`src/rtl/ahb_apb_bridge_if.sv`:
```
// Bus bundle for the AHB-Lite to APB3 bridge: AHB responder signals and the APB initiator signals.
// The slave modport is the bridge's view; master is the surrounding system (decoder, mux, peripherals).
interface ahb_apb_bridge_if #(
    parameter int unsigned ADDR_WIDTH = 32,
    parameter int unsigned DATA_WIDTH = 32,
    parameter int unsigned APB_SLAVES = 4
);
    logic                  HSEL;
    logic [ADDR_WIDTH-1:0] HADDR;
    logic                  HWRITE;
    logic [2:0]            HSIZE;
    logic [1:0]            HTRANS;
    logic                  HREADY;
    logic [DATA_WIDTH-1:0] HWDATA;
    logic                  HREADYOUT;
    logic                  HRESP;
    logic [DATA_WIDTH-1:0] HRDATA;

    logic [ADDR_WIDTH-1:0] PADDR;
    logic [APB_SLAVES-1:0] PSEL;
    logic                  PENABLE;
    logic                  PWRITE;
    logic [DATA_WIDTH-1:0] PWDATA;
    logic [DATA_WIDTH-1:0] PRDATA;
    logic                  PREADY;
    logic                  PSLVERR;

    modport slave (
        input  HSEL, HADDR, HWRITE, HSIZE, HTRANS, HREADY, HWDATA, PRDATA, PREADY, PSLVERR,
        output HREADYOUT, HRESP, HRDATA, PADDR, PSEL, PENABLE, PWRITE, PWDATA
    );

    modport master (
        output HSEL, HADDR, HWRITE, HSIZE, HTRANS, HREADY, HWDATA, PRDATA, PREADY, PSLVERR,
        input  HREADYOUT, HRESP, HRDATA, PADDR, PSEL, PENABLE, PWRITE, PWDATA
    );
endinterface

```
`src/rtl/ahb_apb_bridge.sv`:
```
// AHB-Lite responder converting single transfers into APB3 SETUP/ACCESS sequences; PSLVERR and
// misaligned accesses become the two-cycle AHB ERROR response. All outputs come straight from flops.
module ahb_apb_bridge #(
    parameter int unsigned ADDR_WIDTH = 32,
    parameter int unsigned DATA_WIDTH = 32,
    parameter int unsigned APB_SLAVES = 4
) (
    input logic             HCLK,
    input logic             HRESETn,
    ahb_apb_bridge_if.slave bus
);
    localparam int unsigned IdxWidth = (APB_SLAVES > 1) ? $clog2(APB_SLAVES) : 1;

    typedef enum logic [2:0] {
        StIdle, StWdata, StSetup, StAccess, StResp, StErr1, StErr2
    } state_e;

    state_e                state_q, state_d;
    logic [ADDR_WIDTH-1:0] paddr_q, paddr_d;
    logic                  pwrite_q, pwrite_d;
    logic [DATA_WIDTH-1:0] pwdata_q, pwdata_d;
    logic [DATA_WIDTH-1:0] hrdata_q, hrdata_d;
    logic [APB_SLAVES-1:0] psel_q, psel_d;
    logic                  penable_q, penable_d;
    logic                  hreadyout_q, hreadyout_d;
    logic                  hresp_q, hresp_d;

    logic                  xfer_start;
    logic                  misaligned;
    logic [IdxWidth-1:0]   idx;
    logic                  unused_htrans0;

    assign unused_htrans0 = bus.HTRANS[0];

    always_comb begin
        xfer_start = (state_q inside {StIdle, StResp, StErr2}) &&
                     bus.HSEL && bus.HREADY && bus.HTRANS[1];
        misaligned = (bus.HSIZE > 3'd2) ||
                     ((bus.HSIZE == 3'd2) && (bus.HADDR[1:0] != 2'b00)) ||
                     ((bus.HSIZE == 3'd1) && bus.HADDR[0]);
    end

    always_comb begin
        state_d  = state_q;
        paddr_d  = paddr_q;
        pwrite_d = pwrite_q;
        pwdata_d = pwdata_q;
        hrdata_d = hrdata_q;

        unique case (state_q)
            StIdle, StResp, StErr2: begin
                if (xfer_start) begin
                    paddr_d  = bus.HADDR;
                    pwrite_d = bus.HWRITE;
                    if (misaligned) begin
                        state_d = StErr1;
                    end else if (bus.HWRITE) begin
                        state_d = StWdata;
                    end else begin
                        state_d = StSetup;
                    end
                end else begin
                    state_d = StIdle;
                end
            end
            StWdata: begin
                pwdata_d = bus.HWDATA;
                state_d  = StSetup;
            end
            StSetup: state_d = StAccess;
            StAccess: begin
                if (bus.PREADY) begin
                    if (!pwrite_q) begin
                        hrdata_d = bus.PRDATA;
                    end
                    state_d = bus.PSLVERR ? StErr1 : StResp;
                end
            end
            StErr1: state_d = StErr2;
            default: state_d = StIdle;
        endcase
    end

    // Output flops are loaded from the next state so every output is registered.
    always_comb begin
        idx    = (APB_SLAVES > 1) ? paddr_d[12 +: IdxWidth] : '0;
        psel_d = '0;
        if (state_d inside {StSetup, StAccess}) begin
            for (int i = 0; i < int'(APB_SLAVES); i++) begin
                psel_d[i] = (idx == IdxWidth'(i));
            end
        end
        penable_d   = (state_d == StAccess);
        hreadyout_d = (state_d inside {StIdle, StResp, StErr2});
        hresp_d     = (state_d inside {StErr1, StErr2});
    end

    always_ff @(posedge HCLK or negedge HRESETn) begin
        if (!HRESETn) begin
            state_q     <= StIdle;
            paddr_q     <= '0;
            pwrite_q    <= 1'b0;
            pwdata_q    <= '0;
            hrdata_q    <= '0;
            psel_q      <= '0;
            penable_q   <= 1'b0;
            hreadyout_q <= 1'b1;
            hresp_q     <= 1'b0;
        end else begin
            state_q     <= state_d;
            paddr_q     <= paddr_d;
            pwrite_q    <= pwrite_d;
            pwdata_q    <= pwdata_d;
            hrdata_q    <= hrdata_d;
            psel_q      <= psel_d;
            penable_q   <= penable_d;
            hreadyout_q <= hreadyout_d;
            hresp_q     <= hresp_d;
        end
    end

    assign bus.HREADYOUT = hreadyout_q;
    assign bus.HRESP     = hresp_q;
    assign bus.HRDATA    = hrdata_q;
    assign bus.PADDR     = paddr_q;
    assign bus.PSEL      = psel_q;
    assign bus.PENABLE   = penable_q;
    assign bus.PWRITE    = pwrite_q;
    assign bus.PWDATA    = pwdata_q;
endmodule

```
`src/flat_wrapper.sv`:
```
// flat-port wrapper written by rule: the top's interface ports become plain ports
module ahb_apb_bridge_flat 
#(
    parameter int unsigned ADDR_WIDTH = 32,
    parameter int unsigned DATA_WIDTH = 32,
    parameter int unsigned APB_SLAVES = 4
)
  (HCLK, HRESETn, bus_HSEL, bus_HADDR, bus_HWRITE, bus_HSIZE, bus_HTRANS, bus_HREADY, bus_HWDATA, bus_PRDATA, bus_PREADY, bus_PSLVERR, bus_HREADYOUT, bus_HRESP, bus_HRDATA, bus_PADDR, bus_PSEL, bus_PENABLE, bus_PWRITE, bus_PWDATA);
  ahb_apb_bridge_if #(.ADDR_WIDTH(ADDR_WIDTH), .DATA_WIDTH(DATA_WIDTH), .APB_SLAVES(APB_SLAVES)) bus_i ();
  input logic HCLK;
  input logic HRESETn;
  input wire logic [$bits(bus_i.HSEL)-1:0] bus_HSEL;
  input wire logic [$bits(bus_i.HADDR)-1:0] bus_HADDR;
  input wire logic [$bits(bus_i.HWRITE)-1:0] bus_HWRITE;
  input wire logic [$bits(bus_i.HSIZE)-1:0] bus_HSIZE;
  input wire logic [$bits(bus_i.HTRANS)-1:0] bus_HTRANS;
  input wire logic [$bits(bus_i.HREADY)-1:0] bus_HREADY;
  input wire logic [$bits(bus_i.HWDATA)-1:0] bus_HWDATA;
  input wire logic [$bits(bus_i.PRDATA)-1:0] bus_PRDATA;
  input wire logic [$bits(bus_i.PREADY)-1:0] bus_PREADY;
  input wire logic [$bits(bus_i.PSLVERR)-1:0] bus_PSLVERR;
  output wire logic [$bits(bus_i.HREADYOUT)-1:0] bus_HREADYOUT;
  output wire logic [$bits(bus_i.HRESP)-1:0] bus_HRESP;
  output wire logic [$bits(bus_i.HRDATA)-1:0] bus_HRDATA;
  output wire logic [$bits(bus_i.PADDR)-1:0] bus_PADDR;
  output wire logic [$bits(bus_i.PSEL)-1:0] bus_PSEL;
  output wire logic [$bits(bus_i.PENABLE)-1:0] bus_PENABLE;
  output wire logic [$bits(bus_i.PWRITE)-1:0] bus_PWRITE;
  output wire logic [$bits(bus_i.PWDATA)-1:0] bus_PWDATA;
  assign bus_i.HSEL = bus_HSEL;
  assign bus_i.HADDR = bus_HADDR;
  assign bus_i.HWRITE = bus_HWRITE;
  assign bus_i.HSIZE = bus_HSIZE;
  assign bus_i.HTRANS = bus_HTRANS;
  assign bus_i.HREADY = bus_HREADY;
  assign bus_i.HWDATA = bus_HWDATA;
  assign bus_i.PRDATA = bus_PRDATA;
  assign bus_i.PREADY = bus_PREADY;
  assign bus_i.PSLVERR = bus_PSLVERR;
  assign bus_HREADYOUT = bus_i.HREADYOUT;
  assign bus_HRESP = bus_i.HRESP;
  assign bus_HRDATA = bus_i.HRDATA;
  assign bus_PADDR = bus_i.PADDR;
  assign bus_PSEL = bus_i.PSEL;
  assign bus_PENABLE = bus_i.PENABLE;
  assign bus_PWRITE = bus_i.PWRITE;
  assign bus_PWDATA = bus_i.PWDATA;
  ahb_apb_bridge #(.ADDR_WIDTH(ADDR_WIDTH), .DATA_WIDTH(DATA_WIDTH), .APB_SLAVES(APB_SLAVES)) u_core (.HCLK(HCLK), .HRESETn(HRESETn), .bus(bus_i));
endmodule
```
`config.mk`:
```
export PLATFORM = ihp-sg13g2
export DESIGN_NAME = ahb_apb_bridge_flat
export DESIGN_NICKNAME = d
export VERILOG_FILES = /design/src/rtl/ahb_apb_bridge_if.sv /design/src/rtl/ahb_apb_bridge.sv /design/src/flat_wrapper.sv
export SDC_FILE = /design/constraint.sdc
export NUM_CORES = 1
export LEC_CHECK = 0
export ABC_AREA = 1
export BUFFER_PORTS_ARGS = -buffer_cell sg13g2_buf_2
export CAP_MARGIN = 20
export CELL_PAD_IN_SITES_DETAIL_PLACEMENT = 0
export CELL_PAD_IN_SITES_GLOBAL_PLACEMENT = 1
export CORE_MARGIN = 25
export CORE_UTILIZATION = 38
export CTS_CLUSTER_SIZE = 4
export DETAILED_ROUTE_END_ITERATION = 10
export PLACE_DENSITY_LB_ADDON = 0.05
export SKIP_LAST_GASP = 1
export SLEW_MARGIN = 20
export SYNTH_ARGS = -nofsm -noshare
export SYNTH_HDL_FRONTEND = slang
export SYNTH_SLANG_ARGS = --single-unit
```
`constraint.sdc`:
```
create_clock -name HCLK -period 1.3 [get_ports HCLK]
set_input_delay 0.13 -clock HCLK [delete_from_list [all_inputs] [get_ports HCLK]]
set_output_delay 0.13 -clock HCLK [all_outputs]
set_load 0.01 [all_outputs]
```
==> After elaboration in Yosys (flattened, before gate mapping) <==
Cells that the tools add are included.
{ "totals": {"ff_bits": 107, "latch_bits": 0, "ramBits": 0, "rom_bits": 0, "inputBits": 108, "output_inout_bits": 104, "elab_cells": 55, "n_memories": 0} }
{ "classes": {"n_addsub": 0, "multipliers": 0, "n_div": 0, "magnitude_cmp": 1, "n_eq_ne": 16, "shifts": 0, "mux": 9, "n_bitwise": 1, "n_reduce_logical": 18} }
{ "op_table": {"columns": ["operator", "n"], "rows": [
  ["14-bit two-way mux", 2],
  ["3-bit equality test, second input constant", 6],
  ["3-bit by 2-bit equality test with 1-bit output, second input constant", 5],
  ["3-bit case mux with 5 select lines", 1],
  ["3-bit two-way mux", 3],
  ["3-bit by 1-bit equality test with 1-bit output, second input constant", 2],
  ["3-bit zero test", 2],
  ["2-bit nonzero test", 3],
  ["3-bit nonzero test", 2],
  ["1-bit logical AND", 5],
  ["2-bit equality test, second input constant", 2],
  ["4-bit two-way mux", 1],
  ["3-bit by 2-bit greater-than comparator with 1-bit output, second input constant", 1],
  ["3-bit AND reduction", 1],
  ["3-bit OR reduction", 1],
  ["2-bit by 1-bit equality test with 1-bit output, second input constant", 1],
  ["2-bit zero test", 1],
  ["1-bit logical OR", 2],
  ["2-bit two-way mux", 1],
  ["2-bit AND reduction", 1],
  ["1-bit two-way mux", 1],
  ["1-bit NOT", 1]
]} }

==> Longest topological paths before layout <==
Gate-level depths: netlist (run 1).
{ "depth": {"ltp_word": 10, "ltp_mapped": 10, "depth_no_buf": 9} }

==> Worst setup path before layout (run 1) <==
No wires, ideal clock.
{ "synth_path": {"path_type": "reg2reg", "from": "register u_core.state_q[0]", "to": "register u_core.hrdata_q[10] (netlist: u_core.bus.HRDATA[10])", "setup_ns": 0.118, "arrival_time_ns": 0.813, "required_ns": 1.182, "path_slack_ns": 0.369, "stages_incl_launch_ff": 7, "path_buffers": 2, "period_less_slack_ns": 0.931, "cell_sequence": "dfrbpq_1 > nand2_1 > nor2_1 > nand2b_1 > buf_1 > buf_2 > mux2_1"} }
{ "synth_between": {"elab_chain_cells": 2} }
{ "synth_lines": {"columns": ["item", "line", "rtl"], "rows": [
  ["from (decl)", "ahb_apb_bridge.sv:18", "state_e state_q, state_d;"],
  ["from (signal assigned)", "ahb_apb_bridge.sv:100", "state_q <= StIdle;"],
  ["from (signal assigned)", "ahb_apb_bridge.sv:110", "state_q <= state_d;"],
  ["3-bit by 2-bit equality test with 1-bit output", "ahb_apb_bridge.sv:50", "unique case (state_q)"],
  ["3-bit AND reduction (no line)", null, null],
  ["to (signal assigned)", "ahb_apb_bridge.sv:114", "hrdata_q <= hrdata_d;"],
  ["to (decl)", "ahb_apb_bridge.sv:22", "logic [DATA_WIDTH-1:0] hrdata_q, hrdata_d;"]
]} }
No other way between the ends.
A chain may end at the register's enable or synchronous reset.

==> Worst setup path after layout (run 1) <==
{ "layout_path": {"from": "register u_core.state_q[0]", "to": "register u_core.hrdata_q[5] (netlist: u_core.bus.HRDATA[5])"} }
Same word-level chain as after synthesis.

==> impl_metrics.tcl, run 1 <==
set metrics [dict create \
    status "finished, violations left" \
    violations "fanout limit" \
    peakVddDrop_mv 12.5 \
    min_path_type "in2reg" \
    drt_iter0_markers 166 \
    grt_pass1_wl_um 26200 \
    crit_required_ps 1480 \
    grtUsagemetal4 0 \
    finalHoldViolations 0 \
    dpl.cell_count 505 \
    cpPeakStageDelay_ps 190 \
    syn_area_um2 7510 \
    design_power_total_mw 13.5 \
    path_cells "nand2_1, nor2_1, nand2b_1, buf_4, buf_1, mux2_1" \
    gr-total-overflow 0 \
    stdcell_count 552 \
    viasPerCell 5.13 \
    wirelength_um 19000 \
    syn_to_final_growth_pct 43.5 \
    core_region_area_um2 19000 \
    setup_viol 0 \
    wl_per_cell_um 34.4 \
    synth_compound_area_frac 0.0101 \
    nets 657 \
    io_pins 212 \
    place_area_um2 9590 \
    layout-drive-gt1-share 0.440 \
    final_util 0.567 \
    tightest_slew_ps 231 \
    postCtsHoldBufs 0 \
    gp_congestion 0.598 \
    fin_tns_setup_ps 0 \
    grt_busiest_layer "Metal2" \
    yosys.cell_types.count 19 \
    synth_area_per_cell_um2 27.9 \
    taps 0 \
    power.leakage_nw 604 \
    cts_sinks 107 \
    metal2_usage 0.170 \
    num_rows 36 \
    yosys.area.top_type "dfrbpq_1" \
    maxCapViolations 0 \
    timing.critical_path.fanout_max 8 \
    start_util 0.395 \
    die_h_um 191 \
    firstDrtPassIters 4 \
    grtUsageTotal 0.0687 \
    timing.hold.ws_ps 21.3 \
    rsz0062_at_grt "no" \
    drv_slew 0 \
    synth_warnings 1 \
    ys_ff_latch 107 \
    cp_top_family "simple AND/OR/NAND/NOR gates" \
    grt_use_metal3 0.111 \
    max_freq_mhz 904 \
    worstPathArrival_ps 1280 \
    die_x_um 191 \
    antennaDiodeCount 0 \
    numCtsBuffers 17 \
    antenna_found_initial 0 \
    endpoint_kind "flip-flop" \
    synthTopCellsByArea "dfrbpq_1, mux2_1, buf_2" \
    maxSlewHeadroom 0.908 \
    cts_root_buf "buf_8" \
    critPathLaunchType "flip-flop" \
    synth.area.mux_share 0.225 \
    cts_buffer_depth 2 \
    hpwl_um 15800 \
    postSynthNetCount 377 \
    path_clk_slew_ps 30 \
    grt_pass1_vias 3199 \
    vias 2834 \
    critPathBufInv 2 \
    cts_setup_buffers 0 \
    fp.dieArea_um2 36300 \
    slowest_stage "dfrbpq_1" \
    cts_tree "built" \
    cts-htree-levels 4 \
    finalClockSkew_ps 9.02 \
    final_common_cell "buf_2" \
    cts-resized-gates 0 \
    drtAntennaViolNets 0 \
    postSynthCellCount 269 \
    yosysSeqAreaShare 0.698 \
    setup_slack_ps 193 \
    clk-insertion-delay-late_ps 300 \
    grt_max_degree 17 \
    synth_top_area_share 0.698 \
    path_class "reg2reg" \
    finalCritPeriodShare 0.851 \
    period_needed_ps 1110 \
    drv_fanout 1 \
    pre_cts_slack_ps 147 \
    synth_simple_gate_area_frac 0.0432 \
    synthXorXnorAreaFrac 0 \
    mostFrequentLayoutCells "buf_2, dfrbpq_1, mux2_1" \
    drc 0 \
    power_density_nw_per_um2 1250 \
    synth_comb_area_leader "multiplexers" \
    design_area_um2 10800 \
    io_buffers 210 \
]
[final timing paths]
| check | from | to | slack [ps] | depth (start not counted) |
|---|---|---|---|---|
| setup / recovery | u_core.state_q[0] | u_core.bus.HRDATA[5] | 190 | 6 |
| hold / removal | bus_HADDR[1] | u_core.bus.PADDR[1] | 20 | 3 |
| setup reg to reg | u_core.state_q[0] | u_core.bus.HRDATA[5] | 190 | 6 |
| hold reg to reg | u_core.bus.PADDR[1] | u_core.bus.PADDR[1] | 310 | 2 |
| max in group asynchronous | HRESETn | u_core.bus.HRDATA[21] | 740 | 3 |
| min in group asynchronous | HRESETn | u_core.bus.PWDATA[1] | 240 | 2 |
[sequential cells by signal (all words and copies together) (netlist names)]
name and flops:
u_core.bus.HRESP 1, u_core.bus.HRDATA 32, u_core.state_q 3, u_core.bus.PENABLE 1, u_core.bus.PADDR 32, u_core.bus.PSEL 4
u_core.bus.PWRITE 1, u_core.bus.PWDATA 32, u_core.bus.HREADYOUT 1
[report_power, final]
part	internal [mW]	switching, mW
Sequential	6.69	0.485
Combinational	2.02	1.51
Clock	1.85	0.924
[synth_stat cells]
library cell,n
a21o_1,1
a21oi_1,3
and2_1,1
buf_1,1
buf_2,9
buf_8,1
dfrbpq_1,107
inv_1,11
inv_2,1
mux2_1,93
nand2_1,10
nand2_2,3
nand2b_1,4
nand3_1,3
nor2_1,6
nor2_2,2
nor2b_1,8
nor3_1,1
o21ai_1,4
[cell type report]
type	instances	area [um^2]
Clock buffer	17	749
Multi-Input combinational cell	139	2090
Clock inverter	5	27.2
Timing Repair Buffer	272	2610
Sequential cell	107	5240
Inverter	12	67.1
Fill cell	994	8230
[metal layers]
metal	wire length, um	part of all wire	vias up
Metal1	-	-	1573
Metal2	10400	0.55	1257
Metal3	8580	0.45	4
Metal4	27	0.0014	0
Metal5	0	0	-
[kinds of logic (layout without fill, tap and decap cells)]
| logic type | Yosys count | after routing |
|---|---|---|
| flip-flops | 107 | 107 |
| multiplexers | 93 | 93 |
| AND/OR/NAND/NOR | 38 | 38 |
| buffers and inverters | 23 | 306 |
| AO/OA/AOI/OAI | 8 | 8 |
[tightest hold or removal path, cell delays in order]
cell and delay [ps]:
buf_2 60, inv_1 40, a21oi_1 50
Power figures use the tool's default switching activity.
==> run 2, diff against run 1 <==
--- a/config.mk
+++ b/config.mk
@@ -15,5 +15,5 @@
 export CTS_CLUSTER_SIZE = 4
 export DETAILED_ROUTE_END_ITERATION = 10
-export PLACE_DENSITY_LB_ADDON = 0.05
+export PLACE_DENSITY = 0.88
 export SKIP_LAST_GASP = 1
 export SLEW_MARGIN = 20
==> constraint.sdc (replaced) <==
create_clock -name HCLK -period 1.3 [get_ports HCLK]
set_input_delay 0.065 -clock HCLK [delete_from_list [all_inputs] [get_ports HCLK]]
set_output_delay 0.065 -clock HCLK [all_outputs]
set_load 0.01 [all_outputs]
==> run 2 against run 1 <==
Net effect:
- the run still ends with fanout limit unresolved
- largest power group unchanged
- maximum frequency shrank 3.7%
- utilization is 6.0 points higher
- hold slack improved by 12 ps
- worst setup slack worse by 42 ps
- clock skew shrank 5.8 ps
- via count grew 15%
- combinational power up 5%
- cell area grew 11%
- critical endpoint is now u_core.bus.HRDATA[9]
==> impl_metrics.tcl, run 2 (same netlist as run 1, synthesis figures left out) <==
set metrics [dict create \
    cpPeakStageDelay_ps 210 \
    timing.rr.start "u_core.state_q[0]" \
    setup_viol 0 \
    antennaDiodeCount 0 \
    period_needed_ps 1150 \
    cts_buffer_depth 2 \
    r2r_slack_ps 150 \
    cts_tree "built" \
    max_freq_mhz 871 \
    final_common_cell "buf_2" \
    gr-total-overflow 0 \
    reg2regPathDepth 6 \
    vias 3259 \
    core_region_area_um2 19000 \
    drt_iter0_markers 162 \
    firstDrtPassIters 4 \
    drc 0 \
    drtAntennaViolNets 0 \
    crit_required_ps 1470 \
    wl_per_cell_um 33.4 \
    fp.dieArea_um2 36300 \
    endpoint_kind "flip-flop" \
    grt_pass1_wl_um 29200 \
    status "finished, violations left" \
    r2r_end "u_core.bus.HRDATA[9]" \
    place_area_um2 9580 \
    start_util 0.395 \
    numCtsBuffers 17 \
    slowest_stage "mux2_1" \
    path_class "reg2reg" \
    finalHoldViolations 0 \
    cts-resized-gates 0 \
    path_clk_slew_ps 30 \
    taps 0 \
    clk-insertion-delay-late_ps 290 \
    power.leakage_nw 571 \
    nets 725 \
    die_x_um 191 \
    drv_fanout 1 \
    peakVddDrop_mv 8.35 \
    worstPathArrival_ps 1310 \
    fin_tns_setup_ps 0 \
    violations "fanout limit" \
    cts_root_buf "buf_8" \
    tightest_slew_ps 240 \
    syn_to_final_growth_pct 58.6 \
    die_h_um 191 \
    design_area_um2 11900 \
    cts-htree-levels 4 \
    hpwl_um 15200 \
    endpoint "u_core.bus.HRDATA[9]" \
    io_buffers 210 \
    grt_max_degree 17 \
    finalClockSkew_ps 3.22 \
    min_path_type "in2reg" \
    drv_slew 0 \
    gp_congestion 0.596 \
    startpoint "u_core.state_q[0]" \
    antenna_found_initial 0 \
    rsz0062_at_grt "no" \
    power_density_nw_per_um2 1150 \
    stdcell_count 620 \
    maxCapViolations 0 \
    layout-drive-gt1-share 0.395 \
    finalCritPeriodShare 0.883 \
    grtUsageTotal 0.0753 \
    viasPerCell 5.26 \
    io_pins 212 \
    cts_sinks 107 \
    mostFrequentLayoutCells "buf_2, dfrbpq_1, dlygate4sd3_1" \
    grt_pass1_vias 3538 \
    maxSlewHeadroom 0.904 \
    wirelength_um 20700 \
    critPathLaunchType "flip-flop" \
    path_cells "nand2_1, nor2_1, nand2b_1, buf_4, buf_1, mux2_1" \
    timing.critical_path.fanout_max 8 \
    num_rows 36 \
    dpl.cell_count 503 \
]
## run 2: how the worst min path moves through the flow
stage | from | endpoint | cells after the start | slack, ps
4_1_cts | bus_PREADY | u_core.bus.PENABLE | 3 | 20
2_1_floorplan | HRESETn | u_core.bus.HRDATA[0] | 0 | 160
3_5_place_dp | bus_HADDR[1] | u_core.bus.PADDR[1] | 3 | 250
6_report | bus_PREADY | u_core.bus.PENABLE | 3 | 30
3_3_place_gp | bus_HADDR[30] | u_core.bus.PADDR[30] | 2 | 250
5_1_grt | bus_HWRITE | u_core.bus.PWRITE | 4 | 30
## run 2: timing repair
action | in CTS | in global routing
setup buffers | 0 | 0
hold buffers | 95 | 0
hold endpoints to repair | 95 | 0
endpoints found under the setup margin | 0 | 0
## run 2: report_power, final
part	total (mW)	switching (mW)	internal, mW
clock	2.77	0.917	1.85
combinational	3.71	1.59	2.12
sequential	7.23	0.536	6.69
total	13.7	3.04	10.7
## run 2: cell type report
| class | instances | area (um^2) |
|---|---|---|
| multi-input cells | 139 | 2090 |
| repair buffers | 340 | 3740 |
| clock buffers | 17 | 749 |
| fillers | 856 | 7100 |
| clock inverters | 5 | 27.2 |
| inverters | 12 | 67.1 |
| flip-flops and latches | 107 | 5240 |
## run 2: metrics by stage
step	setup WS (ps)	utilization	total power [mW]	hold slack (ps)
final	151	0.627	13.7	33.7
after global routing	48.9	0.627	14.3	31.4
after CTS	154	0.627	13.8	18.5
after detailed placement	153	0.504	10.8	251
after global placement	177	0.504	10.7	254
after floorplan	369	-	8.93	162
## run 2: per-layer routing
metal,global-route usage,wire [um],up-vias
Metal5,0,0,-
Metal4,0,256,0
Metal3,0.109,8380,41
Metal2,0.203,12100,1505
Metal1,-,-,1713
## run 2: worst max-delay path: cells and delay by family, from the launching register on
family	cells	cell delay (ps)
flip-flops	1	200
AND/OR/NAND/NOR	3	310
buffers and inverters	2	310
multiplexers	1	210
==> run 3, diff against run 2 <==
CORE_UTILIZATION = 41   (was 38)
PLACE_DENSITY = 0.9   (was 0.88)
clock period = 1.4 ns   (was 1.3 ns; I/O delays follow)
==> run 3 against run 2 <==
Net effect:
- hold slack got worse by 0.67 ps
- final cell count rose by 0.48%
- clock power fell by 42%
- the run still ends with fanout limit unresolved
- critical path type unchanged
- register-to-register slack improved by 50 ps
- clock skew rose by 2.1 ps
- sequential power fell by 7.5%
==> impl_metrics.tcl, run 3 (same netlist as run 1, synthesis figures left out) <==
set metrics [dict create \
    power.leakage_nw 505 \
    core_region_area_um2 17800 \
    fill_cells 803 \
    reg2regPathDepth 7 \
    worstHoldStart "bus_HSEL" \
    nets 728 \
    io_buffers 210 \
    grt_max_degree 17 \
    maxCapViolations 0 \
    die_h_um 185 \
    period_needed_ps 1200 \
    crit_required_ps 1620 \
    finalClockSkew_ps 5.32 \
    cts_buffer_depth 2 \
    tightest_slew_ps 244 \
    pre_cts_slack_ps 200 \
    io_pins 212 \
    drv_fanout 1 \
    antennaDiodeCount 0 \
    final_common_cell "buf_2" \
    grt_pass1_wl_um 29400 \
    min_path_type "in2reg" \
    cts_root_buf "buf_4" \
    grtUsageTotal 0.0801 \
    cts-resized-gates 0 \
    cts_tree "built" \
    drtAntennaViolNets 0 \
    finalHoldViolations 0 \
    violations "fanout limit" \
    seqCellArea_um2 5240 \
    timing.rr.start "u_core.state_q[2]" \
    antenna_found_initial 0 \
    finalCritPeriodShare 0.856 \
    mostFrequentLayoutCells "buf_2, dfrbpq_1, dlygate4sd3_1" \
    grt_pass1_vias 3617 \
    drc 0 \
    status "finished, violations left" \
    num_rows 35 \
    r2r_slack_ps 200 \
    setup_slack_ps 201 \
    power_density_nw_per_um2 1020 \
    cpPeakStageDelay_ps 230 \
    cts-htree-levels 4 \
    critPathLaunchType "flip-flop" \
    firstDrtPassIters 4 \
    die_x_um 185 \
    drv_slew 0 \
    startpoint "u_core.state_q[2]" \
    cts_setup_buffers 0 \
    timing.hold.ws_ps 33.0 \
    timing.critical_path.fanout_max 8 \
    start_util 0.421 \
    layout-drive-gt1-share 0.388 \
    drt_iter0_markers 159 \
    endpoint "u_core.bus.PADDR[27]" \
    viasPerCell 5.27 \
    endpoint_kind "flip-flop" \
    multi_input_area_um2 2090 \
    wirelength_um 20700 \
    path_clk_slew_ps 40 \
    path_class "reg2reg" \
    dpl.cell_count 503 \
    rsz0062_at_grt "no" \
    worstPathArrival_ps 1420 \
    max_freq_mhz 834 \
    clk-insertion-delay-late_ps 340 \
    syn_to_final_growth_pct 54.4 \
    wl_per_cell_um 33.3 \
    fin_tns_setup_ps 0 \
    numCtsBuffers 17 \
    slowest_stage "buf_1" \
    path_common_cell "nand2_2" \
    maxSlewHeadroom 0.903 \
    setup_viol 0 \
    fp.dieArea_um2 34400 \
    peakVddDrop_mv 9.98 \
    r2r_end "u_core.bus.PADDR[27]" \
    gr-total-overflow 0 \
    hpwl_um 15100 \
    cts_sinks 107 \
    gp_congestion 0.609 \
    stdcell_count 623 \
    taps 0 \
    vias 3281 \
    path_cells "inv_2, nand2_2, nand2_2, nor2_2, buf_2, buf_1, mux2_1" \
]
## run 3: cell count changes in the layout (fill, tap and decap cells not counted), sizes merged
| cell | change |
|---|---|
| dlygate4sd3 | +3 |
## run 3: what timing repair did
action,in CTS,in global routing
hold buffers,98,0
hold endpoints to repair,101,0
endpoints found under the setup margin,0,0
## run 3: per-layer routing
layer / vias up / wire, um / global-route usage
Metal2: 1537 / 11600 / 0.210
Metal4: 2 / 305 / 0.000528
Metal5: - / 3 / 0
Metal1: 1710 / - / -
Metal3: 32 / 8770 / 0.120
## run 3: critical path, delay by kind of cell (launching register included)
kind,cells,cell delay [ps]
mux,1,210
flops,1,190
buf+inv,3,440
simple gates,3,230
## run 3: report_power, final
part / switching, mW / total [mW] / internal, mW
logic: 1.50 / 3.48 / 1.98
clock network: 0.733 / 1.61 / 0.873
registers: 0.488 / 6.69 / 6.20
## run 3: through the flow
step	power, mW	utilization	instance area [um^2]
2_1_floorplan	8.29	-	7510
3_3_place_gp	9.92	0.536	9570
3_5_place_dp	10.0	0.536	9570
4_1_cts	11.8	0.650	11600
5_1_grt	12.3	0.650	11600
6_report	11.8	0.650	11600
## run 3: area by class of cell
class / instances / area share
Inverter: 12 / 0.00579
Clock inverter: 5 / 0.00235
Timing Repair Buffer: 343 / 0.326
Clock buffer: 17 / 0.0338
Sequential cell: 107 / 0.452
Multi-Input combinational cell: 139 / 0.180
## run 3: worst min path at each step
stage | endpoint | depth (start not counted)
floorplan | u_core.bus.HRDATA[0] | 0
global placement | u_core.bus.PADDR[7] | 2
detailed placement | u_core.bus.PADDR[31] | 2
CTS | u_core.bus.PWRITE | 4
global route | u_core.bus.PWRITE | 4
finish | u_core.bus.PWRITE | 4
